`config.mk`:
```
export PLATFORM = asap7
export DESIGN_NAME = sd_spi_cmd_engine
export DESIGN_NICKNAME = d
export VERILOG_FILES = /design/src/rtl/sd_spi_cmd_engine.sv
export SDC_FILE = /design/constraint.sdc
export NUM_CORES = 1
export LEC_CHECK = 0
export ABC_CLOCK_PERIOD_IN_PS = 580
export BUFFER_PORTS_ARGS = -buffer_cell BUFx2_ASAP7_75t_R
export CORE_UTILIZATION = 45
export CORNER = TC
export CTS_BUF_LIST = BUFx8_ASAP7_75t_R
export CTS_CLUSTER_SIZE = 25
export DETAILED_ROUTE_END_ITERATION = 6
export PLACE_DENSITY = 0.65
export SLEW_MARGIN = 10
export SYNTH_ARGS = -nofsm -noshare
export SYNTH_HDL_FRONTEND = slang
export SYNTH_SLANG_ARGS = --single-unit
```
`constraint.sdc`:
```
# times in ps, capacitances in fF
create_clock -name clk -period 580 [get_ports clk]
set_input_delay 116 -clock clk [delete_from_list [all_inputs] [get_ports clk]]
set_output_delay 116 -clock clk [all_outputs]
set_load 0.5 [all_outputs]
```
`src/rtl/sd_spi_cmd_engine.sv`:
```
// sd_spi_cmd_engine
//   SD-card command/response engine for SPI mode. Takes one command (index +
//   argument), appends CRC7, shifts out the 48-bit frame, polls for R1, grabs
//   0..4 extra response bytes and optionally receives one data block that is
//   streamed out a byte at a time. Includes its own mode-0 shifter and sclk
//   divider.
//
// Ports
//   clk, rst                  system clock, asynchronous active-low reset
//   cmd_valid / cmd_ready     request handshake (accepted when both high)
//   dummy                     request is DUMMY_BYTES of 0xFF with ss_n high
//   fast                      sclk half-period DIV_FAST instead of DIV_SLOW
//   cmd_idx, cmd_arg          command fields
//   resp_len                  extra response bytes after R1 (5..7 act as 4)
//   data_rd                   expect a data block after the response
//   done                      one-cycle completion pulse
//   err                       0 ok, 1 R1 timeout, 2 token timeout, 3 error token
//   r1, resp                  received response, held until next accept
//   dout, dout_valid          data block bytes, one pulse per byte
//   spi_ss_n, spi_sclk, spi_mosi, spi_miso   card pins
//
// DIV_FAST and DIV_SLOW must be >= 2: the next byte is handed to the shifter
// during the high phase of the previous byte's last bit.
module sd_spi_cmd_engine #(
    parameter int DIV_SLOW    = 125,
    parameter int DIV_FAST    = 2,
    parameter int NCR_MAX     = 16,
    parameter int TOKEN_MAX   = 4096,
    parameter int BLOCK_LEN   = 512,
    parameter int DUMMY_BYTES = 10
) (
    input  logic        clk,
    input  logic        rst,
    input  logic        cmd_valid,
    output logic        cmd_ready,
    input  logic        dummy,
    input  logic        fast,
    input  logic [5:0]  cmd_idx,
    input  logic [31:0] cmd_arg,
    input  logic [2:0]  resp_len,
    input  logic        data_rd,
    output logic        done,
    output logic [1:0]  err,
    output logic [7:0]  r1,
    output logic [31:0] resp,
    output logic [7:0]  dout,
    output logic        dout_valid,
    output logic        spi_ss_n,
    output logic        spi_sclk,
    output logic        spi_mosi,
    input  logic        spi_miso
);
    localparam int DIV_MAX = (DIV_SLOW > DIV_FAST) ? DIV_SLOW : DIV_FAST;
    localparam int DW      = $clog2(DIV_MAX + 1);
    localparam int CNT_A   = (TOKEN_MAX > BLOCK_LEN) ? TOKEN_MAX : BLOCK_LEN;
    localparam int CNT_B   = (NCR_MAX > DUMMY_BYTES) ? NCR_MAX : DUMMY_BYTES;
    localparam int CNT_MAX = (CNT_A > CNT_B) ? CNT_A : CNT_B;
    localparam int CW      = $clog2(CNT_MAX + 1);

    typedef enum logic [3:0] {
        S_IDLE, S_DUMMY, S_SEND, S_NCR, S_RESP, S_TOKEN,
        S_DATA, S_CRC, S_TAIL, S_FIN, S_DONE
    } state_t;

    // CRC7 (x^7 + x^3 + 1, init 0) over the first five frame bytes
    function automatic logic [6:0] crc7(input logic [39:0] msg);
        logic [6:0] c;
        logic       fb;
        c = '0;
        for (int i = 39; i >= 0; i--) begin
            fb = msg[i] ^ c[6];
            c  = {c[5:0], 1'b0};
            if (fb) c = c ^ 7'h09;
        end
        return c;
    endfunction

    // control state
    state_t          state_reg;
    logic [CW-1:0]   cnt_reg;
    logic [39:0]     frame_reg;
    logic [2:0]      rlen_reg;
    logic            data_rd_reg, fast_reg;
    logic            ss_n_reg, cmd_ready_reg, done_reg;
    logic [1:0]      err_reg;
    logic [7:0]      r1_reg;
    logic [31:0]     resp_reg;
    logic            start_reg;
    logic [7:0]      tx_byte_reg;

    // byte shifter state
    logic            eng_busy_reg, sclk_reg, mosi_reg;
    logic [DW-1:0]   div_cnt_reg;
    logic [2:0]      bit_cnt_reg;
    logic [7:0]      tx_sh_reg;
    logic [6:0]      rx_sh_reg;
    logic            rx_valid_reg;
    logic [7:0]      rx_byte_reg;
    logic            pend_reg;
    logic [7:0]      pend_byte_reg;
    logic [7:0]      dout_reg;
    logic            dout_valid_reg;

    logic [DW-1:0]   div_last;
    logic [7:0]      next_byte;
    logic            in_data;

    assign div_last  = fast_reg ? DW'(DIV_FAST - 1) : DW'(DIV_SLOW - 1);
    assign next_byte = start_reg ? tx_byte_reg : pend_byte_reg;
    assign in_data   = (state_reg == S_DATA);

    // Mode-0 shifter. A start while busy is parked in pend_reg and picked up
    // at the final falling edge so consecutive bytes run without a gap.
    always_ff @(posedge clk or negedge rst) begin
        if (!rst) begin
            eng_busy_reg   <= 1'b0;
            sclk_reg       <= 1'b0;
            mosi_reg       <= 1'b1;
            div_cnt_reg    <= '0;
            bit_cnt_reg    <= '0;
            tx_sh_reg      <= 8'hFF;
            rx_sh_reg      <= '0;
            rx_valid_reg   <= 1'b0;
            rx_byte_reg    <= '0;
            pend_reg       <= 1'b0;
            pend_byte_reg  <= 8'hFF;
            dout_reg       <= '0;
            dout_valid_reg <= 1'b0;
        end else begin
            rx_valid_reg   <= 1'b0;
            dout_valid_reg <= 1'b0;
            if (!eng_busy_reg) begin
                if (start_reg) begin
                    eng_busy_reg <= 1'b1;
                    tx_sh_reg    <= tx_byte_reg;
                    mosi_reg     <= tx_byte_reg[7];
                    div_cnt_reg  <= '0;
                    bit_cnt_reg  <= '0;
                end
            end else begin
                if (start_reg) begin
                    pend_reg      <= 1'b1;
                    pend_byte_reg <= tx_byte_reg;
                end
                if (div_cnt_reg == div_last) begin
                    div_cnt_reg <= '0;
                    if (!sclk_reg) begin
                        sclk_reg  <= 1'b1;
                        rx_sh_reg <= {rx_sh_reg[5:0], spi_miso};
                        if (bit_cnt_reg == 3'd7) begin
                            rx_valid_reg <= 1'b1;
                            rx_byte_reg  <= {rx_sh_reg, spi_miso};
                            if (in_data) begin
                                dout_reg       <= {rx_sh_reg, spi_miso};
                                dout_valid_reg <= 1'b1;
                            end
                        end
                    end else begin
                        sclk_reg    <= 1'b0;
                        bit_cnt_reg <= bit_cnt_reg + 3'd1;
                        if (bit_cnt_reg != 3'd7) begin
                            mosi_reg  <= tx_sh_reg[6];
                            tx_sh_reg <= {tx_sh_reg[6:0], 1'b1};
                        end else if (start_reg || pend_reg) begin
                            tx_sh_reg <= next_byte;
                            mosi_reg  <= next_byte[7];
                            pend_reg  <= 1'b0;
                        end else begin
                            eng_busy_reg <= 1'b0;
                            mosi_reg     <= 1'b1;
                        end
                    end
                end else begin
                    div_cnt_reg <= div_cnt_reg + DW'(1);
                end
            end
        end
    end

    // Transaction sequencer. Every decision is taken on rx_valid_reg, i.e.
    // early in the high phase of a byte's last bit, and the following byte is
    // requested immediately.
    always_ff @(posedge clk or negedge rst) begin
        if (!rst) begin
            state_reg     <= S_IDLE;
            cnt_reg       <= '0;
            frame_reg     <= '0;
            rlen_reg      <= '0;
            data_rd_reg   <= 1'b0;
            fast_reg      <= 1'b0;
            ss_n_reg      <= 1'b1;
            cmd_ready_reg <= 1'b1;
            done_reg      <= 1'b0;
            err_reg       <= '0;
            r1_reg        <= '0;
            resp_reg      <= '0;
            start_reg     <= 1'b0;
            tx_byte_reg   <= 8'hFF;
        end else begin
            start_reg <= 1'b0;
            case (state_reg)
                S_IDLE: if (cmd_valid) begin
                    cmd_ready_reg <= 1'b0;
                    fast_reg      <= fast;
                    rlen_reg      <= (resp_len > 3'd4) ? 3'd4 : resp_len;
                    data_rd_reg   <= data_rd;
                    err_reg       <= '0;
                    r1_reg        <= '0;
                    resp_reg      <= '0;
                    cnt_reg       <= '0;
                    start_reg     <= 1'b1;
                    if (dummy) begin
                        tx_byte_reg <= 8'hFF;
                        state_reg   <= S_DUMMY;
                    end else begin
                        ss_n_reg    <= 1'b0;
                        tx_byte_reg <= {2'b01, cmd_idx};
                        frame_reg   <= {cmd_arg, crc7({2'b01, cmd_idx, cmd_arg}), 1'b1};
                        state_reg   <= S_SEND;
                    end
                end
                S_DUMMY: if (rx_valid_reg) begin
                    if (cnt_reg == CW'(DUMMY_BYTES - 1)) begin
                        state_reg <= S_FIN;
                    end else begin
                        cnt_reg   <= cnt_reg + CW'(1);
                        start_reg <= 1'b1;
                    end
                end
                S_SEND: if (rx_valid_reg) begin
                    start_reg <= 1'b1;
                    if (cnt_reg == CW'(5)) begin
                        cnt_reg     <= '0;
                        tx_byte_reg <= 8'hFF;
                        state_reg   <= S_NCR;
                    end else begin
                        cnt_reg     <= cnt_reg + CW'(1);
                        tx_byte_reg <= frame_reg[39:32];
                        frame_reg   <= {frame_reg[31:0], 8'hFF};
                    end
                end
                S_NCR: if (rx_valid_reg) begin
                    start_reg <= 1'b1;
                    if (!rx_byte_reg[7]) begin
                        r1_reg  <= rx_byte_reg;
                        cnt_reg <= '0;
                        if (rlen_reg != 3'd0) state_reg <= S_RESP;
                        else                  state_reg <= data_rd_reg ? S_TOKEN : S_TAIL;
                    end else if (cnt_reg == CW'(NCR_MAX - 1)) begin
                        err_reg   <= 2'd1;
                        state_reg <= S_TAIL;
                    end else begin
                        cnt_reg <= cnt_reg + CW'(1);
                    end
                end
                S_RESP: if (rx_valid_reg) begin
                    start_reg <= 1'b1;
                    resp_reg  <= {resp_reg[23:0], rx_byte_reg};
                    if (cnt_reg == CW'(rlen_reg - 3'd1)) begin
                        cnt_reg   <= '0;
                        state_reg <= data_rd_reg ? S_TOKEN : S_TAIL;
                    end else begin
                        cnt_reg <= cnt_reg + CW'(1);
                    end
                end
                S_TOKEN: if (rx_valid_reg) begin
                    start_reg <= 1'b1;
                    if (rx_byte_reg == 8'hFE) begin
                        cnt_reg   <= '0;
                        state_reg <= S_DATA;
                    end else if (rx_byte_reg != 8'hFF) begin
                        err_reg   <= 2'd3;
                        state_reg <= S_TAIL;
                    end else if (cnt_reg == CW'(TOKEN_MAX - 1)) begin
                        err_reg   <= 2'd2;
                        state_reg <= S_TAIL;
                    end else begin
                        cnt_reg <= cnt_reg + CW'(1);
                    end
                end
                S_DATA: if (rx_valid_reg) begin
                    start_reg <= 1'b1;
                    if (cnt_reg == CW'(BLOCK_LEN - 1)) begin
                        cnt_reg   <= '0;
                        state_reg <= S_CRC;
                    end else begin
                        cnt_reg <= cnt_reg + CW'(1);
                    end
                end
                S_CRC: if (rx_valid_reg) begin
                    start_reg <= 1'b1;
                    if (cnt_reg == CW'(1)) state_reg <= S_TAIL;
                    else                   cnt_reg   <= cnt_reg + CW'(1);
                end
                S_TAIL: if (rx_valid_reg) begin
                    state_reg <= S_FIN;
                end
                // wait for the last byte's falling edge before releasing ss_n
                S_FIN: if (!eng_busy_reg) begin
                    ss_n_reg  <= 1'b1;
                    done_reg  <= 1'b1;
                    state_reg <= S_DONE;
                end
                S_DONE: begin
                    done_reg      <= 1'b0;
                    cmd_ready_reg <= 1'b1;
                    state_reg     <= S_IDLE;
                end
                default: state_reg <= S_IDLE;
            endcase
        end
    end

    assign cmd_ready  = cmd_ready_reg;
    assign done       = done_reg;
    assign err        = err_reg;
    assign r1         = r1_reg;
    assign resp       = resp_reg;
    assign dout       = dout_reg;
    assign dout_valid = dout_valid_reg;
    assign spi_ss_n   = ss_n_reg;
    assign spi_sclk   = sclk_reg;
    assign spi_mosi   = mosi_reg;
endmodule

```
`asap7_excerpts/config.mk`:
```
# Excerpt of asap7/config.mk
# A value set with ?= is a default, which the design's own settings replace.
export DONT_USE_CELLS          = *x1p*_ASAP7* *xp*_ASAP7*
export DONT_USE_CELLS          += SDF* ICG*
export PLACE_DENSITY ?= 0.60
export MIN_ROUTING_LAYER       ?= M2
export MIN_CLK_ROUTING_LAYER   ?= M4
export MAX_ROUTING_LAYER       ?= M7
```
`asap7_excerpts/tech.lef`:
```
# Excerpt of asap7/lef/asap7_tech_1x_201209.lef
LAYER M2
  TYPE ROUTING ;
  DIRECTION HORIZONTAL ;
  WIDTH 0.018 ;
  PITCH 0.045 0.036 ;
END M2
LAYER M3
  TYPE ROUTING ;
  DIRECTION VERTICAL ;
  PITCH 0.036 ;
  WIDTH 0.018 ;
END M3
LAYER M4
  TYPE ROUTING ;
  DIRECTION HORIZONTAL ;
  PITCH 0.048 ;
  WIDTH 0.024 ;
END M4
LAYER M5
  TYPE ROUTING ;
  DIRECTION VERTICAL ;
  PITCH 0.048 ;
  WIDTH 0.024 ;
END M5
LAYER M6
  TYPE ROUTING ;
  DIRECTION HORIZONTAL ;
  PITCH 0.064 ;
  WIDTH 0.032 ;
END M6
LAYER M7
  TYPE ROUTING ;
  DIRECTION VERTICAL ;
  PITCH 0.064 ;
  WIDTH 0.032 ;
  TYPE ROUTING ;
  DIRECTION VERTICAL ;
END M7
# Excerpt of asap7/lef/asap7sc7p5t_28_R_1x_220121a.lef
SITE asap7sc7p5t
  CLASS CORE ;
  SIZE 0.054 BY 0.270 ;
END asap7sc7p5t
```
`asap7_excerpts/setRC.tcl`:
```
# Excerpt of asap7/setRC.tcl
# kohm/um and fF/um, for estimates until the routed wires are extracted.
set_layer_rc -layer M2 -resistance 4.62311E-02 -capacitance 1.84542E-01
set_layer_rc -layer M3 -resistance 3.63251E-02 -capacitance 1.53955E-01
set_layer_rc -layer M4 -resistance 2.03083E-02 -capacitance 1.89434E-01
set_layer_rc -layer M5 -resistance 1.93005E-02 -capacitance 1.71593E-01
set_layer_rc -layer M6 -resistance 1.18619E-02 -capacitance 1.76146E-01
set_layer_rc -layer M7 -resistance 1.25311E-02 -capacitance 1.47030E-01
set_wire_rc -signal -resistance 3.23151E-02 -capacitance 1.73323E-01
set_wire_rc -clock -resistance 5.13971E-02 -capacitance 1.44549E-01
```
`asap7_excerpts/cells.lib`:
```
/* Parts of the Liberty data used for synthesis and timing (excerpt, values as in the source).
   Cells: for some kinds of gate, the type with the most instances after synthesis of run 1. It also
   covers part of the worst setup path after synthesis of run 1. Some of that path's arcs have their
   delay table, with only the index points near the path's slews and loads. Where several tables fit
   an arc's edges, the slowest sets its delay; tables that set no delay on this path are left out.
   Units and nominal conditions, the same in each file, are given once. Other cells, attributes and
   tables are omitted. */
/* asap7/lib/NLDM/asap7sc7p5t_AO_RVT_TT_nldm_211120.lib.gz */
library (asap7sc7p5t_AO_RVT_TT_nldm_211120) {
  delay_model : table_lookup;
  capacitive_load_unit (1,ff);
  leakage_power_unit : "1pW";
  time_unit : "1ps";
  voltage_unit : "1V";
  nom_temperature : 25;
  nom_voltage : 0.7;
  operating_conditions (PVT_0P7V_25C) {
    process : 1;
    temperature : 25;
    voltage : 0.7;
  }
  lu_table_template (delay_template_7x7_x1) {
    variable_1 : input_net_transition;
    variable_2 : total_output_net_capacitance;
  }
  cell (AOI22x1_ASAP7_75t_R) {
    area : 0.1458;
    pin (Y) {
      direction : output;
      function : "(!A1 * !B1) + (!A1 * !B2) + (!A2 * !B1) + (!A2 * !B2)";
      timing () {
        related_pin : "B2";
        timing_sense : negative_unate;
        timing_type : combinational;
        when : "(!A1 * A2 * B1)";
        cell_rise (delay_template_7x7_x1) {
          index_1 ("5, 10, 20, 40");
          index_2 ("0.72, 1.44");
          values ( \
            "12.093, 14.985", \
            "13.3971, 16.3207", \
            "15.877, 18.8783", \
            "19.5424, 23.0954" \
          );
        }
      }
    }
    pin (A1) {
      direction : input;
      capacitance : 1.07125;
      rise_capacitance : 1.07125;
      fall_capacitance : 1.05369;
    }
    pin (A2) {
      direction : input;
      capacitance : 1.20547;
      rise_capacitance : 1.20541;
      fall_capacitance : 1.20547;
    }
    pin (B1) {
      direction : input;
      capacitance : 0.977455;
      rise_capacitance : 0.977455;
      fall_capacitance : 0.976512;
    }
    pin (B2) {
      direction : input;
      capacitance : 1.12135;
      rise_capacitance : 1.10734;
      fall_capacitance : 1.12135;
    }
  }
}
/* asap7/lib/NLDM/asap7sc7p5t_INVBUF_RVT_TT_nldm_220122.lib.gz */
library (asap7sc7p5t_INVBUF_RVT_TT_nldm_211120) {
  cell (INVx1_ASAP7_75t_R) {
    area : 0.04374;
    leakage_power () {
      value : 51.1588;
    }
    pin (Y) {
      direction : output;
      function : "!A";
    }
    pin (A) {
      direction : input;
      capacitance : 0.619928;
      rise_capacitance : 0.619928;
      fall_capacitance : 0.619647;
    }
  }
}
/* asap7/lib/NLDM/asap7sc7p5t_SEQ_RVT_TT_nldm_220123.lib */
library (asap7sc7p5t_SEQ_RVT_TT_nldm_220123) {
  cell (DFFASRHQNx1_ASAP7_75t_R) {
    area : 0.37908;
    leakage_power () {
      value : 288.555;
    }
    pin (QN) {
      direction : output;
      function : "IQN";
    }
    pin (CLK) {
      direction : input;
      capacitance : 0.462899;
      rise_capacitance : 0.462899;
      fall_capacitance : 0.461096;
    }
    pin (D) {
      direction : input;
      capacitance : 0.561679;
      rise_capacitance : 0.561679;
      fall_capacitance : 0.558755;
    }
    pin (RESETN) {
      direction : input;
      capacitance : 0.73979;
      rise_capacitance : 0.73979;
      fall_capacitance : 0.737324;
    }
    pin (SETN) {
      direction : input;
      capacitance : 1.07945;
      rise_capacitance : 1.07724;
      fall_capacitance : 1.07945;
    }
    ff (IQN,IQNN) {
      clear : "!SETN";
      clocked_on : "CLK";
      next_state : "!D";
      preset : "!RESETN";
    }
  }
}
/* asap7/lib/NLDM/asap7sc7p5t_SIMPLE_RVT_TT_nldm_211120.lib.gz */
library (asap7sc7p5t_SIMPLE_RVT_TT_nldm_211120) {
  lu_table_template (delay_template_7x7_x1) {
    variable_1 : input_net_transition;
    variable_2 : total_output_net_capacitance;
  }
  cell (NAND2x1_ASAP7_75t_R) {
    area : 0.08748;
    leakage_power () {
      value : 91.2355;
    }
    pin (Y) {
      direction : output;
      function : "(!A) + (!B)";
    }
    pin (A) {
      direction : input;
      capacitance : 0.990183;
      rise_capacitance : 0.990183;
      fall_capacitance : 0.953971;
    }
    pin (B) {
      direction : input;
      capacitance : 0.990331;
      rise_capacitance : 0.988843;
      fall_capacitance : 0.990331;
    }
  }
  cell (XNOR2x2_ASAP7_75t_R) {
    area : 0.16038;
    pin (Y) {
      direction : output;
      function : "(A * B) + (!A * !B)";
      timing () {
        related_pin : "A";
        timing_sense : positive_unate;
        timing_type : combinational;
        when : "B";
        cell_fall (delay_template_7x7_x1) {
          index_1 ("10, 20, 40");
          index_2 ("1.44, 2.88");
          values ( \
            "28.2114, 31.8405", \
            "30.7335, 34.3961", \
            "35.5789, 39.1884" \
          );
        }
      }
      timing () {
        related_pin : "A";
        timing_sense : negative_unate;
        timing_type : combinational;
        when : "!B";
        cell_fall (delay_template_7x7_x1) {
          index_1 ("10, 20");
          index_2 ("1.44, 2.88");
          values ( \
            "35.4331, 39.0641", \
            "38.5392, 42.1549" \
          );
        }
      }
      timing () {
        related_pin : "B";
        timing_sense : negative_unate;
        timing_type : combinational;
        when : "!A";
        cell_fall (delay_template_7x7_x1) {
          index_1 ("10, 20, 40");
          index_2 ("1.44, 2.88, 5.76");
          values ( \
            "35.6131, 39.2336, 45.1802", \
            "38.2382, 41.883, 47.8217", \
            "42.1618, 45.8018, 51.7357" \
          );
        }
      }
    }
    pin (A) {
      direction : input;
      capacitance : 0.972655;
      rise_capacitance : 0.968393;
      fall_capacitance : 0.972655;
    }
    pin (B) {
      direction : input;
      capacitance : 0.940348;
      rise_capacitance : 0.940348;
      fall_capacitance : 0.83577;
    }
  }
  cell (XOR2x2_ASAP7_75t_R) {
    area : 0.16038;
    pin (Y) {
      direction : output;
      function : "(A * !B) + (!A * B)";
      timing () {
        related_pin : "B";
        timing_sense : negative_unate;
        timing_type : combinational;
        when : "A";
        cell_rise (delay_template_7x7_x1) {
          index_1 ("5, 10, 20");
          index_2 ("1.44, 2.88, 5.76");
          values ( \
            "32.5345, 36.3248, 42.84", \
            "34.2749, 38.0655, 44.5554", \
            "37.7394, 41.5295, 48.0387" \
          );
        }
      }
    }
    pin (A) {
      direction : input;
      capacitance : 0.920837;
      rise_capacitance : 0.839147;
      fall_capacitance : 0.920837;
    }
    pin (B) {
      direction : input;
      capacitance : 0.972031;
      rise_capacitance : 0.972031;
      fall_capacitance : 0.964337;
    }
  }
}
```
Yosys cells after proc, flatten, opt, wreduce, memory -nomap -nowiden --
Index checks and enable logic that the tools add are counted.
Word-level totals: input bits 48, output and inout port bits 56, flip-flop bits (word level) 170, word-level logic and storage cells 464
Operators by class: reduce and logical (&&, ||, !) cells 30, muxes and demuxes 273, add/subtract/negate cells 4, equal/unequal tests 54, bitwise gates (word level) 75, order comparisons 1
Operators with widths (number):
- 7-bit 2-to-1 mux | 121
- 4-bit 2-to-1 mux | 60
- 13-bit 2-to-1 mux | 18
- 40-bit 2-to-1 mux | 4
- 13-bit case mux with 8 select lines | 1
- 40-bit case mux with 2 select lines | 1
- 2-bit NOT | 37
- 32-bit 2-to-1 mux | 2
- 8-bit 2-to-1 mux | 8
- 32-bit case mux with 2 select lines | 1
- 2-bit inequality test, second input constant | 22
- 4-bit case mux with 10 select lines | 1
- 1-bit bitwise XOR | 37
- 1-bit 2-to-1 mux | 35
- 8-bit case mux with 2 select lines | 2
- 13-bit by 4-bit == test with 1-bit output, second input constant | 2
- 2-bit 2-to-1 mux | 9
- 3-bit inequality test, second input constant | 6
- 17-bit AND reduction | 1
- 4-bit by 3-bit == test with 1-bit output, second input constant | 4
- 4-bit AND reduction | 4
- 3-bit 2-to-1 mux | 5
- 14-bit AND reduction | 1
- 2-bit nonzero test | 7
- other kinds (33) | 48

Longest topological paths before layout --
Gate-level depths: netlist of run 1.
depth in word-level cells 189, mapped depth 12, depth with buffers taken out 11

Worst setup path before layout of run 1 --
Ideal clock, no wire load.
kind input to register, from input port cmd_idx[1], to register frame_reg[4], slack 151.5 ps, setup time 27.9 ps, buffers on the path 0, stages on the path 9, arrival 400.6 ps, data required time 552.1 ps, cell sequence XOR2x2 XNOR2x2 XNOR2x2 XOR2x2 XNOR2x2 XNOR2x2 XOR2x2 XNOR2x2 AOI22x1
On the way: word-level cells in the longest chain between the ends 128, elaborated cells on any way between the ends 170, those cells by class mux (136); bitwise (34)
Ends and longest elaborated chain:
- from (decl) | RTL line 38 | input logic [5:0] cmd_idx,
- 1-bit bitwise XOR * | RTL line 71 | fb = msg[i] ^ c[6];
- 4-bit 2-to-1 mux * | RTL line 73 | if (fb) c = c ^ 7'h09;
- 7-bit 2-to-1 mux * | RTL line 212 | if (dummy) begin
- 7-bit 2-to-1 mux * | RTL line 202 | S_IDLE: if (cmd_valid) begin
- 7-bit 2-to-1 mux * | RTL line 201 | case (state_reg)
- 7-bit 2-to-1 mux * | RTL line 212
- 7-bit 2-to-1 mux * | RTL line 202
- 7-bit 2-to-1 mux * | RTL line 201
- (+112 left out)
- 7-bit 2-to-1 mux * | RTL line 212
- 7-bit 2-to-1 mux * | RTL line 202
- 7-bit 2-to-1 mux * | RTL line 201
- 2-bit NOT (no line) / 1-bit bitwise XOR (equally long branches)
- 4-bit 2-to-1 mux * | RTL line 73
- 40-bit 2-to-1 mux * | RTL line 212
- 40-bit 2-to-1 mux * | RTL line 202
- 40-bit case mux with 2 select lines * | RTL line 201
- to (signal assigned) | RTL line 218 | frame_reg <= {cmd_arg, crc7({2'b01, cmd_idx, cmd_arg}), 1'b1};
- to (signal assigned) | RTL line 239 | frame_reg <= {frame_reg[31:0], 8'hFF};
- to (decl) | RTL line 81 | logic [39:0] frame_reg;
Mark *: on every way between the ends. The rest lies on a longest branch, timed or not. The select of a mux whose other input is x is not followed. A chain may end at the register's enable or synchronous reset.

Worst setup path after layout of run 1 --
from register state_reg[0], to register frame_reg[26]
On the way: word-level cells in the longest chain between the ends 3, elaborated cells on any way between the ends 9, those cells by class eq/ne (5); mux (1); reduce/logical (3)
Ends and longest elaborated chain:
- from (decl) | RTL line 79 | state_t state_reg;
- from (signal assigned) | RTL line 248 | else state_reg <= data_rd_reg ? S_TOKEN : S_TAIL;
- from (signal assigned) | RTL line 261 | state_reg <= data_rd_reg ? S_TOKEN : S_TAIL;
- 4-bit by 2-bit == test with 1-bit output / 4-bit zero test (equally long branches) | RTL line 201
- 2-bit inequality test (no line) / 2-bit nonzero test (equally long branches)
- 5-bit AND reduction (no line)
Several ways; a longest one is shown, not always the timed one.

Cells and area after synthesis of run 1, for the excerpt's cell types --
Cells by type:
- DFFASRHQNx1 | number 169, total area 64.065 sq um
- INVx1 | number 106, total area 4.636 sq um
- NAND2x1 | number 69, total area 6.036 sq um
- XNOR2x2 | number 62, total area 9.944 sq um
- XOR2x2 | number 16, total area 2.566 sq um
- AOI22x1 | number 8, total area 1.166 sq um
- types not in the excerpt (28) | number 492, total area 49.572 sq um
- total | number 922, total area 137.985 sq um

Cell delays on the worst setup path before layout of run 1 --
Ideal clock, no wire load.
Launch: kind input to register, input arrival 116.0 ps
Arcs:
- XOR2x2 | timing arc B->Y, edge in and out fall->rise, slew at the input 0.0 ps, output load 1.94 fF, cell delay 32.1 ps, arrival at the output 148.1 ps
- XNOR2x2 | timing arc A->Y, edge in and out rise->fall, slew at the input 14.8 ps, output load 1.95 fF, cell delay 38.2 ps, arrival at the output 186.3 ps
- XNOR2x2 | timing arc A->Y, edge in and out fall->fall, slew at the input 13.7 ps, output load 1.94 fF, cell delay 30.4 ps, arrival at the output 216.7 ps
- XOR2x2 | timing arc B->Y, edge in and out fall->rise, slew at the input 13.7 ps, output load 0.94 fF, cell delay 34.2 ps, arrival at the output 250.9 ps
- XNOR2x2 | timing arc B->Y, edge in and out rise->fall, slew at the input 10.6 ps, output load 1.95 fF, cell delay 37.0 ps, arrival at the output 288.0 ps
- XNOR2x2 | timing arc A->Y, edge in and out fall->fall, slew at the input 13.7 ps, output load 1.94 fF, cell delay 30.4 ps, arrival at the output 318.4 ps
- XOR2x2 | timing arc B->Y, edge in and out fall->rise, slew at the input 13.7 ps, output load 0.94 fF, cell delay 34.2 ps, arrival at the output 352.6 ps
- XNOR2x2 | timing arc B->Y, edge in and out rise->fall, slew at the input 10.6 ps, output load 1.12 fF, cell delay 35.0 ps, arrival at the output 387.6 ps
- AOI22x1 | timing arc B2->Y, edge in and out fall->rise, slew at the input 10.9 ps, output load 0.56 fF, cell delay 13.0 ps, arrival at the output 400.6 ps
At the end point: arrival 400.6 ps, data required time 552.1 ps, slack 151.5 ps

==> run summary, run 1 <==
• **main area contributors after synthesis** DFFASRHQNx1 (46%), XNOR2x2 (7.2%), AOI21x1 (5.5%)
• **overall die height** 19.5 um
• **CTS sink count** 169
• **synthesized area divided by synthesized cell count** 0.150 um^2
• **CTS Root Cell** BUFx8
• **crit path setup slack, layout** 112 ps
• **Routed WL** 2620 um
• **Resize count post-CTS** 0
• **htree depth** 4
• **count of buffering cells on the critical path with inverters included** 1
• **dominant synthesized flop cell** DFFASRHQNx1
• **synthesized netlist cell count** 922
• **estimated wirelength of the detail-placed design** 1930 um
• **overall power** 0.000722 W
• **Hold WS** 54.7 ps
• **worst slack at placement** 120 ps
• **global-route wire length before repair** 4240 um
• **Synth area leader** DFFASRHQNx1
• **number of fill cells in the layout** 1618
• **Hold Fails Final Rpt** 0
• **r2r endpoint** frame_reg[26]
• **setup bufs post-CTS** 0
• **M3 WL post-DR** 1290 um
• **worst relative slew slack** 45.9%
• **floorplan core area** 301 um^2
• **total setup violations reported at the end of the flow** 0
• **flip-flop count of the largest register, all copies and words added** 40
• **average wire per standard cell** 2.00 um
• **setup skew after layout** 6.20 ps
• **post-route antenna net violation count** 0
• **via count normalized by instance count** 7.14
• **clock-pin slew on the worst setup and hold paths** 19 ps
• **number of global-route vias before repair** 8408
• **worst skew pair latency** 66 ps
• **post-placement cell area** 154 um^2
• **Routed M4 length** 188 um
• **capturing element type of the critical path** flip-flop
• **result of the run** completed
• **start-to-end type of the worst setup path** reg -> reg
• **Crit Path Max Fanout** 32
• **Max Root-Sink Buffers** 2
• **async set-or-reset flop fraction in the synthesized netlist** 100%
• **maximum ir drop on the vdd rail** 3210 uV
• **arrival time at the worst endpoint** 509 ps
• **CP top delay family** compound AO/OA/AOI/OAI gates
• **RSZ-0062 raised after global routing** no
• **Req. time, crit path** 621 ps
• **share of the synthesized area in the top cell type** 46.4%
• **Starting Density** 45.8%
• **worst flop-to-flop path startpoint** state_reg[0]
• **IO buf count** 102
• **final instance area** 159 um^2
• **pin slew with the least headroom to its limit** 173 ps
• **count of routing violations after the opening detailed-route iteration** 297
• **Critical Path Slowest Stage Cell** OA211x2
• **reg-to-reg setup timing slack** 112 ps
• **Final Cycle Share** 80.7%
• **Critical Path Max Stage Delay** 63 ps
• **cell repeated most along the worst path** AND2x2
• **pins over their slew limit** 0
• **distinct cell type count of the synthesized netlist** 34
• **number of diodes added for antenna fixing** 0
• **count of yosys warnings during synthesis** 1
• **flip-flop and latch count after synthesis** 169
• **worst-case reg-to-reg path depth** 9
• **fraction of the yosys area taken by sequential cells** 46.4%
• **detailed-route via count** 9377
• **share of post-route cells with drive strength above 1** 28.6%
• **standby leakage power** 133 nW
• **weighted congestion reported at the end of routability-driven placement** 0.559
• **Pwr Density** 4540 nW/um^2
• **final critical path time including I/O delays and setup** 468 ps
• **Top Ports** 104
• **pin count of the biggest net entering global routing** 69
• **M2 Wirelength** 1070 um
• **Hold WC Path Type** in -> async
• **achievable frequency** 2.14 GHz
• **number of buffers added by the clock tree synthesis step** 17
• **global-route usage over all layers** 8.49%
• **Total Neg Setup Slack** 0 ps
• **MaxCap Viol Count** 0
• **post-synthesis instance area** 138 um^2
• **kind of launch point of the worst setup path** flip-flop
• **Die ar.** 381 um^2
• **Die Width** 19.5 um
• **drc violations** 0
• **Layout Nets** 1221
• **Pre-Repair DR Iteration Count** 3
• **clock tree from TritonCTS** built
• **synthesis-to-layout area growth** 15.3%
• **Std-Cell Rows** 64
• **number of hold-repair buffers added at the cts stage** 0
• **CP Cell Sequence** BUFx3 -> NAND2x1 -> NOR2x1 -> AND2x2 -> AO21x1 -> AND2x2 -> OA21x2 -> OA211x2 -> AOI21x1
• **aggregate global routing overflow** 0
==> stage by stage <==
step,util [%],instances
after floorplan,-,1090
after global placement,51.2,1282
after detailed placement,51.2,1282
after CTS,52.8,1314
after global routing,52.8,1314
final,52.8,1314
==> worst register-to-register path: stages (launching register included) <==
cell	delay (ps)
DFFASRHQNx1	56
BUFx3	34
NAND2x1	43
NOR2x1	45
AND2x2	45
AO21x1	52
AND2x2	39
OA21x2	48
OA211x2	69
AOI21x1	14
==> synth_stat cells, drive strengths merged (8+ instances only) <==
master     count
AO21          38
DFFASRHQN    169
AOI22          8
AOI21         65
OR4           10
OA211         44
OA21          25
AND3          38
AO221          8
OR3           61
NOR2          14
OAI21         50
XNOR2         62
XOR2          16
AND4          11
BUF           52
NAND2         69
OAI22         13
AND2          36
INV          106
==> per-layer routing <==
layer  global-route usage, %  up-vias  part of all wire [%]
M7                         0        -                     0
M6                         0        0                     0
M5                      2.34        0                   3.1
M4                      2.02       83                   7.2
M3                      16.3      471                    49
M2                      21.1     5355                    41
M1                         -     3468                     -
==> worst max-delay path by stage <==
| stage | slack (ps) | endpoint | from | cells past startpoint |
|---|---|---|---|---|
| 6_report | 112 | frame_reg[26] | state_reg[0] | 9 |
| 3_5_place_dp | 120 | frame_reg[11] | state_reg[0] | 9 |
| 4_1_cts | 118 | frame_reg[27] | state_reg[0] | 9 |
| 5_1_grt | 97 | dout[7] | div_cnt_reg[0] | 11 |
| 3_3_place_gp | 121 | frame_reg[6] | cmd_idx[5] | 10 |
| 2_1_floorplan | 152 | frame_reg[4] | cmd_idx[1] | 9 |
==> report_power, final <==
part / switching (W) / internal [W] / total [W]
Clock: 0.000133 / 0.000122 / 0.000255
Sequential: 0.0000000973 / 0.000252 / 0.000252
Combinational: 0.0000852 / 0.000129 / 0.000215
==> final cells by class <==
class,count,area (um^2),area share (%)
repair buffers,116,8.94,5.62
clock inverters,13,1.56,0.981
multi-input cells,593,65.4,41.1
well taps,128,3.73,2.35
inverters,106,4.64,2.92
flip-flops and latches,169,64.1,40.3
tie cells,170,7.44,4.68
clock buffers,19,3.32,2.09
==> cell usage in the layout (no fill, tap or decap), drive strengths merged, types with 44 or more instances in the layout <==
master     instances
XNOR2             62
BUF              135
TIEHI            169
DFFASRHQN        169
AOI21             65
OA211             44
OR3               61
INV              117
NAND2             69
OAI21             50
==> logic make-up (layout without fill, tap and decap cells) <==
kind of cell	count (synthesis)	count (layout)	share of synthesized area (%)
xor+xnor	78	78	9.07
compound gates	260	260	21.6
other cells	2	170	0.0634
flops	169	169	46.4
simple gates	255	255	16.7
buf+inv	158	254	6.14
No activity file was read; power rests on OpenSTA's default activity.
==> run 2: changes to the inputs <==
--- a/config.mk
+++ b/config.mk
@@ -5,14 +5,14 @@
 export SDC_FILE = /design/constraint.sdc
 export NUM_CORES = 1
 export LEC_CHECK = 0
-export ABC_CLOCK_PERIOD_IN_PS = 580
+export ABC_CLOCK_PERIOD_IN_PS = 430
 export BUFFER_PORTS_ARGS = -buffer_cell BUFx2_ASAP7_75t_R
 export CORE_UTILIZATION = 45
 export CORNER = TC
 export CTS_BUF_LIST = BUFx8_ASAP7_75t_R
 export CTS_CLUSTER_SIZE = 25
 export DETAILED_ROUTE_END_ITERATION = 6
-export PLACE_DENSITY = 0.65
+export PLACE_DENSITY = 0.68
 export SLEW_MARGIN = 10
 export SYNTH_ARGS = -nofsm -noshare
 export SYNTH_HDL_FRONTEND = slang
==> constraint.sdc (replaced) <==
# times in ps, capacitances in fF
create_clock -name clk -period 430 [get_ports clk]
set_input_delay 86 -clock clk [delete_from_list [all_inputs] [get_ports clk]]
set_output_delay 86 -clock clk [all_outputs]
set_load 0.5 [all_outputs]
==> run 2 against run 1 <==
Effect of this change: core utilization grew 0.95 points; largest cell class unchanged; wire length rose by 2.7%; clock power grew 35%; sequential cell count did not move; first-iteration DRC count down 1.3%; clock skew shrank 0.10 ps; die area unchanged; worst setup slack worse by 86 ps; hold slack got worse by 28 ps; power rose by 35%.
==> run summary, run 2 (synthesis results as in run 1) <==
• **M3 WL post-DR** 1340 um, was 1290 um
• **via count normalized by instance count** 7.09, was 7.14
• **synthesis-to-layout area growth** 17.3%, was 15.3%
• **number of diodes added for antenna fixing** 0, unchanged
• **floorplan core area** 301 um^2, unchanged
• **aggregate global routing overflow** 0, unchanged
• **CTS sink count** 169, unchanged
• **Req. time, crit path** 490 ps, was 621 ps
• **Max Root-Sink Buffers** 2, unchanged
• **Die Width** 19.5 um, unchanged
• **maximum ir drop on the vdd rail** 2980 uV, was 3210 uV
• **final instance area** 162 um^2, was 159 um^2
• **pins over their slew limit** 0, unchanged
• **worst relative slew slack** 24.4%, was 45.9%
• **number of global-route vias before repair** 8639, was 8408
• **combined area of the multi-input logic cells** 65.4 um^2, unchanged
• **Crit Path Max Fanout** 9, was 32
• **average wire per standard cell** 2.00 um, about the same
• **number of buffers added by the clock tree synthesis step** 17, unchanged
• **worst skew pair latency** 66 ps, about the same
• **Starting Density** 45.8%, unchanged
• **Pwr Density** 6020 nW/um^2, was 4540 nW/um^2
• **M2 Wirelength** 1090 um, was 1070 um
• **RSZ-0062 raised after global routing** no, unchanged
• **Resize count post-CTS** 0, unchanged
• **clock-pin slew on the worst setup and hold paths** 19 ps, about the same
• **pin count of the biggest net entering global routing** 77, was 69
• **IO buf count** 102, unchanged
• **pin slew with the least headroom to its limit** 242 ps, was 173 ps
• **post-placement cell area** 157 um^2, was 154 um^2
• **capturing element type of the critical path** flip-flop, unchanged
• **total setup violations reported at the end of the flow** 0, unchanged
• **global-route wire length before repair** 4340 um, was 4240 um
• **count of routing violations after the opening detailed-route iteration** 293, was 297
• **Layout Nets** 1252, was 1221
• **Routed WL** 2690 um, was 2620 um
• **clock tree from TritonCTS** built, unchanged
• **final critical path time including I/O delays and setup** 404 ps, was 468 ps
• **overall die height** 19.5 um, unchanged
• **post-route antenna net violation count** 0, unchanged
• **start-to-end type of the worst setup path** reg -> reg, unchanged
• **kind of launch point of the worst setup path** flip-flop, unchanged
• **global-route usage over all layers** 8.67%, was 8.49%
• **number of hold-repair buffers added at the cts stage** 0, unchanged
• **htree depth** 4, unchanged
• **achievable frequency** 2.47 GHz, was 2.14 GHz
• **top library cells by usage in the layout, fill and taps aside** DFFASRHQNx1 (169), TIEHIx1 (169), INVx1 (107), BUFx2 (101), NAND2x1 (69), unchanged
• **flip-flop count of the largest register, all copies and words added** 40, unchanged
• **Std-Cell Rows** 64, unchanged
• **Die ar.** 381 um^2, unchanged
• **Final Cycle Share** 94.0%, was 80.7%
• **number of fill cells in the layout** 1605, was 1618
• **setup skew after layout** 6.10 ps, was 6.20 ps
• **detailed-route via count** 9537, was 9377
• **weighted congestion reported at the end of routability-driven placement** 0.549, was 0.559
• **Hold Fails Final Rpt** 0, unchanged
• **Routed M4 length** 195 um, was 188 um
• **CTS Root Cell** BUFx8, unchanged
• **MaxCap Viol Count** 0, unchanged
• **Top Ports** 104, unchanged
• **result of the run** completed, unchanged
• **setup bufs post-CTS** 0, unchanged
• **drc violations** 0, unchanged
• **standby leakage power** 139 nW, was 133 nW
• **share of post-route cells with drive strength above 1** 30.4%, was 28.6%
• **final core utilization** 53.7%, was 52.8%
• **arrival time at the worst endpoint** 464 ps, was 509 ps
• **area occupied by registers** 64.1 um^2, unchanged
• **Hold WC Path Type** in -> async, unchanged
• **Total Neg Setup Slack** 0 ps, unchanged
• **estimated wirelength of the detail-placed design** 2020 um, was 1930 um
• **Pre-Repair DR Iteration Count** 4, was 3
[run 2: worst paths after layout]
kind | depth (start not counted) | slack (ps) | start | endpoint
worst min register to register | 1 | 55 | frame_reg[0] | frame_reg[0]
worst max register to register | 9 | 26 | cnt_reg[11] | cnt_reg[0]
worst max-delay path | 9 | 26 | cnt_reg[11] | cnt_reg[0]
max in group asynchronous | 2 | 238 | rst | r1[4]
min in group clk | 2 | 39 | data_rd | data_rd_reg
worst min-delay path | 1 | 27 | rst | frame_reg[26]
[run 2: metal layers]
metal	track usage (%)	part of all wire (%)	vias up
M1	-	-	3530
M2	21.2	40	5431
M4	2.00	7.2	85
M6	0	0	0
M5	2.22	2.7	0
M3	17.1	50	491
M7	0	0	-
[run 2: power by group]
| group | leakage [nW] | switching, W | internal, W | total, W |
|---|---|---|---|---|
| Clock | 5.82 | 0.000189 | 0.000154 | 0.000343 |
| Sequential | 30.7 | 0.000000135 | 0.000339 | 0.000340 |
| Combinational | 103 | 0.000117 | 0.000176 | 0.000293 |
[run 2: critical path, cell delays in order, from the launching register on]
cell	delay (ps)
DFFASRHQNx1	69
AND5x1	57
NAND3x1	19
OR4x1	51
AND2x2	37
AO21x1	27
AO21x1	28
OR3x1	49
BUFx3	34
AND2x2	23
[run 2: cell type report]
class                      instances  share of cell area [%]
inverter                         106                    2.86
clock buffer                      17                    1.84
clock inverter                    15                    1.27
tap                              128                    2.31
multi-input combinational        593                    40.4
sequential                       169                    39.6
tie                              170                    4.59
timing repair buffer             147                    7.19
[run 2: stage by stage]
| step | power [W] | hold WS [ps] | setup WS (ps) | instances |
|---|---|---|---|---|
| 3_3_place_gp | 0.000637 | 54.9 | 4.42 | 1313 |
| 2_1_floorplan | 0.000605 | 53.0 | 15.8 | 1090 |
| 5_1_grt | 0.00100 | 31.3 | 15.9 | 1345 |
| 4_1_cts | 0.000978 | 37.4 | 25.3 | 1345 |
| 6_report | 0.000976 | 26.7 | 25.7 | 1345 |
| 3_5_place_dp | 0.000640 | 56.2 | 0.400 | 1313 |
==> run 3: changes to the inputs <==
--- a/config.mk
+++ b/config.mk
@@ -13,6 +13,7 @@
 export CTS_CLUSTER_SIZE = 25
 export DETAILED_ROUTE_END_ITERATION = 6
 export PLACE_DENSITY = 0.68
+export REMOVE_ABC_BUFFERS = 1
 export SLEW_MARGIN = 10
 export SYNTH_ARGS = -nofsm -noshare
 export SYNTH_HDL_FRONTEND = slang
==> run 3 against run 2 <==
Effect of this change: cell count is essentially flat; critical endpoint is now cnt_reg[6]; largest power group is now sequential cells; via count shrank 1.6%; sequential share of layout area grew 0.086 points; non-clock buffer count grew 2; first-iteration DRC count shrank 4.8%; clock power shrank 4%; global-route usage shrank 0.18 points; hold slack gained 0.81 ps; core utilization shrank 0.12 points; critical path depth is the same; count of clock-buffer cells in the layout grew 2.
==> run summary, run 3 (synthesis results as in run 1) <==
• **Std-Cell Rows** 64, unchanged
• **crit path setup slack, layout** 16.1 ps, was 25.7 ps
• **Total Neg Setup Slack** 0 ps, unchanged
• **Starting Density** 45.8%, unchanged
• **kind of launch point of the worst setup path** flip-flop, unchanged
• **Hold WC Path Type** in -> async, unchanged
• **achievable frequency** 2.42 GHz, was 2.47 GHz
• **MaxCap Viol Count** 0, unchanged
• **number of buffers added by the clock tree synthesis step** 17, unchanged
• **IO buf count** 102, unchanged
• **capturing element type of the critical path** flip-flop, unchanged
• **global-route wire length before repair** 4220 um, was 4340 um
• **CTS sink count** 169, unchanged
• **top library cells by usage in the layout, fill and taps aside** DFFASRHQNx1 (169), TIEHIx1 (169), INVx1 (107), BUFx2 (101), NAND2x1 (69), unchanged
• **Routed WL** 2620 um, was 2690 um
• **worst slack at placement** 1.03 ps, was 0.400 ps
• **synthesis-to-layout area growth** 17.1%, was 17.3%
• **clock tree from TritonCTS** built, unchanged
• **RSZ-0062 raised after global routing** no, unchanged
• **result of the run** completed, unchanged
• **floorplan core area** 301 um^2, unchanged
• **Final Cycle Share** 96.3%, was 94.0%
• **clock-pin slew on the worst setup and hold paths** 19 ps, about the same
• **detailed-route via count** 9388, was 9537
• **standby leakage power** 140 nW, was 139 nW
• **estimated wirelength of the detail-placed design** 2010 um, was 2020 um
• **final critical path time including I/O delays and setup** 414 ps, was 404 ps
• **share of post-route cells with drive strength above 1** 30.5%, was 30.4%
• **start-to-end type of the worst setup path** reg -> reg, unchanged
• **post-placement cell area** 157 um^2, about the same
• **number of diodes added for antenna fixing** 0, unchanged
• **number of fill cells in the layout** 1595, was 1605
• **pin slew with the least headroom to its limit** 159 ps, was 242 ps
• **pins over their slew limit** 0, unchanged
• **count of routing violations after the opening detailed-route iteration** 279, was 293
• **via count normalized by instance count** 6.97, was 7.09
• **pin count of the biggest net entering global routing** 64, was 77
• **htree depth** 4, unchanged
• **global-route usage over all layers** 8.49%, was 8.67%
• **Max Root-Sink Buffers** 2, unchanged
• **worst relative slew slack** 50.5%, was 24.4%
• **number of hold-repair buffers added at the cts stage** 0, unchanged
• **aggregate global routing overflow** 0, unchanged
• **overall die height** 19.5 um, unchanged
• **total setup violations reported at the end of the flow** 0, unchanged
• **post-route antenna net violation count** 0, unchanged
• **flip-flop count of the largest register, all copies and words added** 40, unchanged
• **Die ar.** 381 um^2, unchanged
• **number of global-route vias before repair** 8450, was 8639
• **average wire per standard cell** 1.95 um, was 2.00 um
• **arrival time at the worst endpoint** 461 ps, was 464 ps
• **drc violations** 0, unchanged
• **setup bufs post-CTS** 0, unchanged
• **Resize count post-CTS** 0, unchanged
• **Top Ports** 104, unchanged
• **Crit Path Max Fanout** 7, was 9
• **Hold Fails Final Rpt** 0, unchanged
• **Pwr Density** 5950 nW/um^2, was 6020 nW/um^2
• **Layout Nets** 1254, was 1252
• **Req. time, crit path** 477 ps, was 490 ps
• **CTS Root Cell** BUFx8, unchanged
• **overall power** 0.000961 W, was 0.000976 W
• **Pre-Repair DR Iteration Count** 4, unchanged
• **Die Width** 19.5 um, unchanged
• **worst skew pair latency** 67 ps, was 66 ps
• **maximum ir drop on the vdd rail** 3260 uV, was 2980 uV
• **final instance area** 162 um^2, about the same
• **setup skew after layout** 5.92 ps, was 6.10 ps
• **weighted congestion reported at the end of routability-driven placement** 0.564, was 0.549
[run 3: area by class of cell]
cell class                      count  area [um^2]  area share, %
Tie cell                          170         7.44           4.60
Multi-Input combinational cell    593         65.4           40.5
Sequential cell                   169         64.1           39.7
Inverter                          106         4.64           2.87
Timing Repair Buffer              149         11.9           7.35
Clock inverter                     12         1.12          0.695
Clock buffer                       19         3.32           2.06
Tap cell                          128         3.73           2.31
[run 3: path summary, 6_finish.rpt]
kind / cells after the start / start / slack [ps] / endpoint
worst max register to register: 9 / state_reg[1] / 16 / cnt_reg[6]
worst min register to register: 1 / frame_reg[0] / 55 / frame_reg[0]
worst min-delay path: 1 / rst / 27 / resp[22]
max in group asynchronous: 2 / rst / 257 / frame_reg[16]
min in group clk: 2 / data_rd / 41 / data_rd_reg
worst max-delay path: 9 / state_reg[1] / 16 / cnt_reg[6]
[run 3: per-layer routing]
metal	wire, um	part of all wire [%]	GRT usage, %	vias to the layer above
M1	-	-	-	3533
M2	1050	40	20.5	5326
M3	1310	50	16.7	435
M4	169	6.5	2.05	94
M5	88	3.4	2.46	0
M6	0	0	0	0
M7	0	0	0	-
[run 3: power breakdown]
group          switching [W]  leakage, nW  total (W)  internal (W)
Combinational       0.000116          103   0.000292      0.000175
Clock               0.000169         5.52   0.000329      0.000160
Sequential       0.000000115         30.7   0.000340      0.000340
[run 3: per-stage QoR]
| step | utilization (%) | hold WS, ps | instances |
|---|---|---|---|
| final | 53.6 | 27.5 | 1346 |
| after CTS | 53.6 | 29.2 | 1346 |
| after floorplan | - | 53.0 | 1038 |
| after global placement | 52.1 | 54.3 | 1315 |
| after detailed placement | 52.1 | 55.6 | 1315 |
| after global routing | 53.6 | 25.5 | 1346 |
[run 3: worst max-delay path, stage by stage, from the launching register on]
cell and delay (ps):
DFFASRHQNx1 80, INVx1 31, AND2x2 36, AND2x2 32
AND3x1 21, OR4x2 58, OR3x1 38, OR3x1 40
XOR2x2 38, AND2x2 19
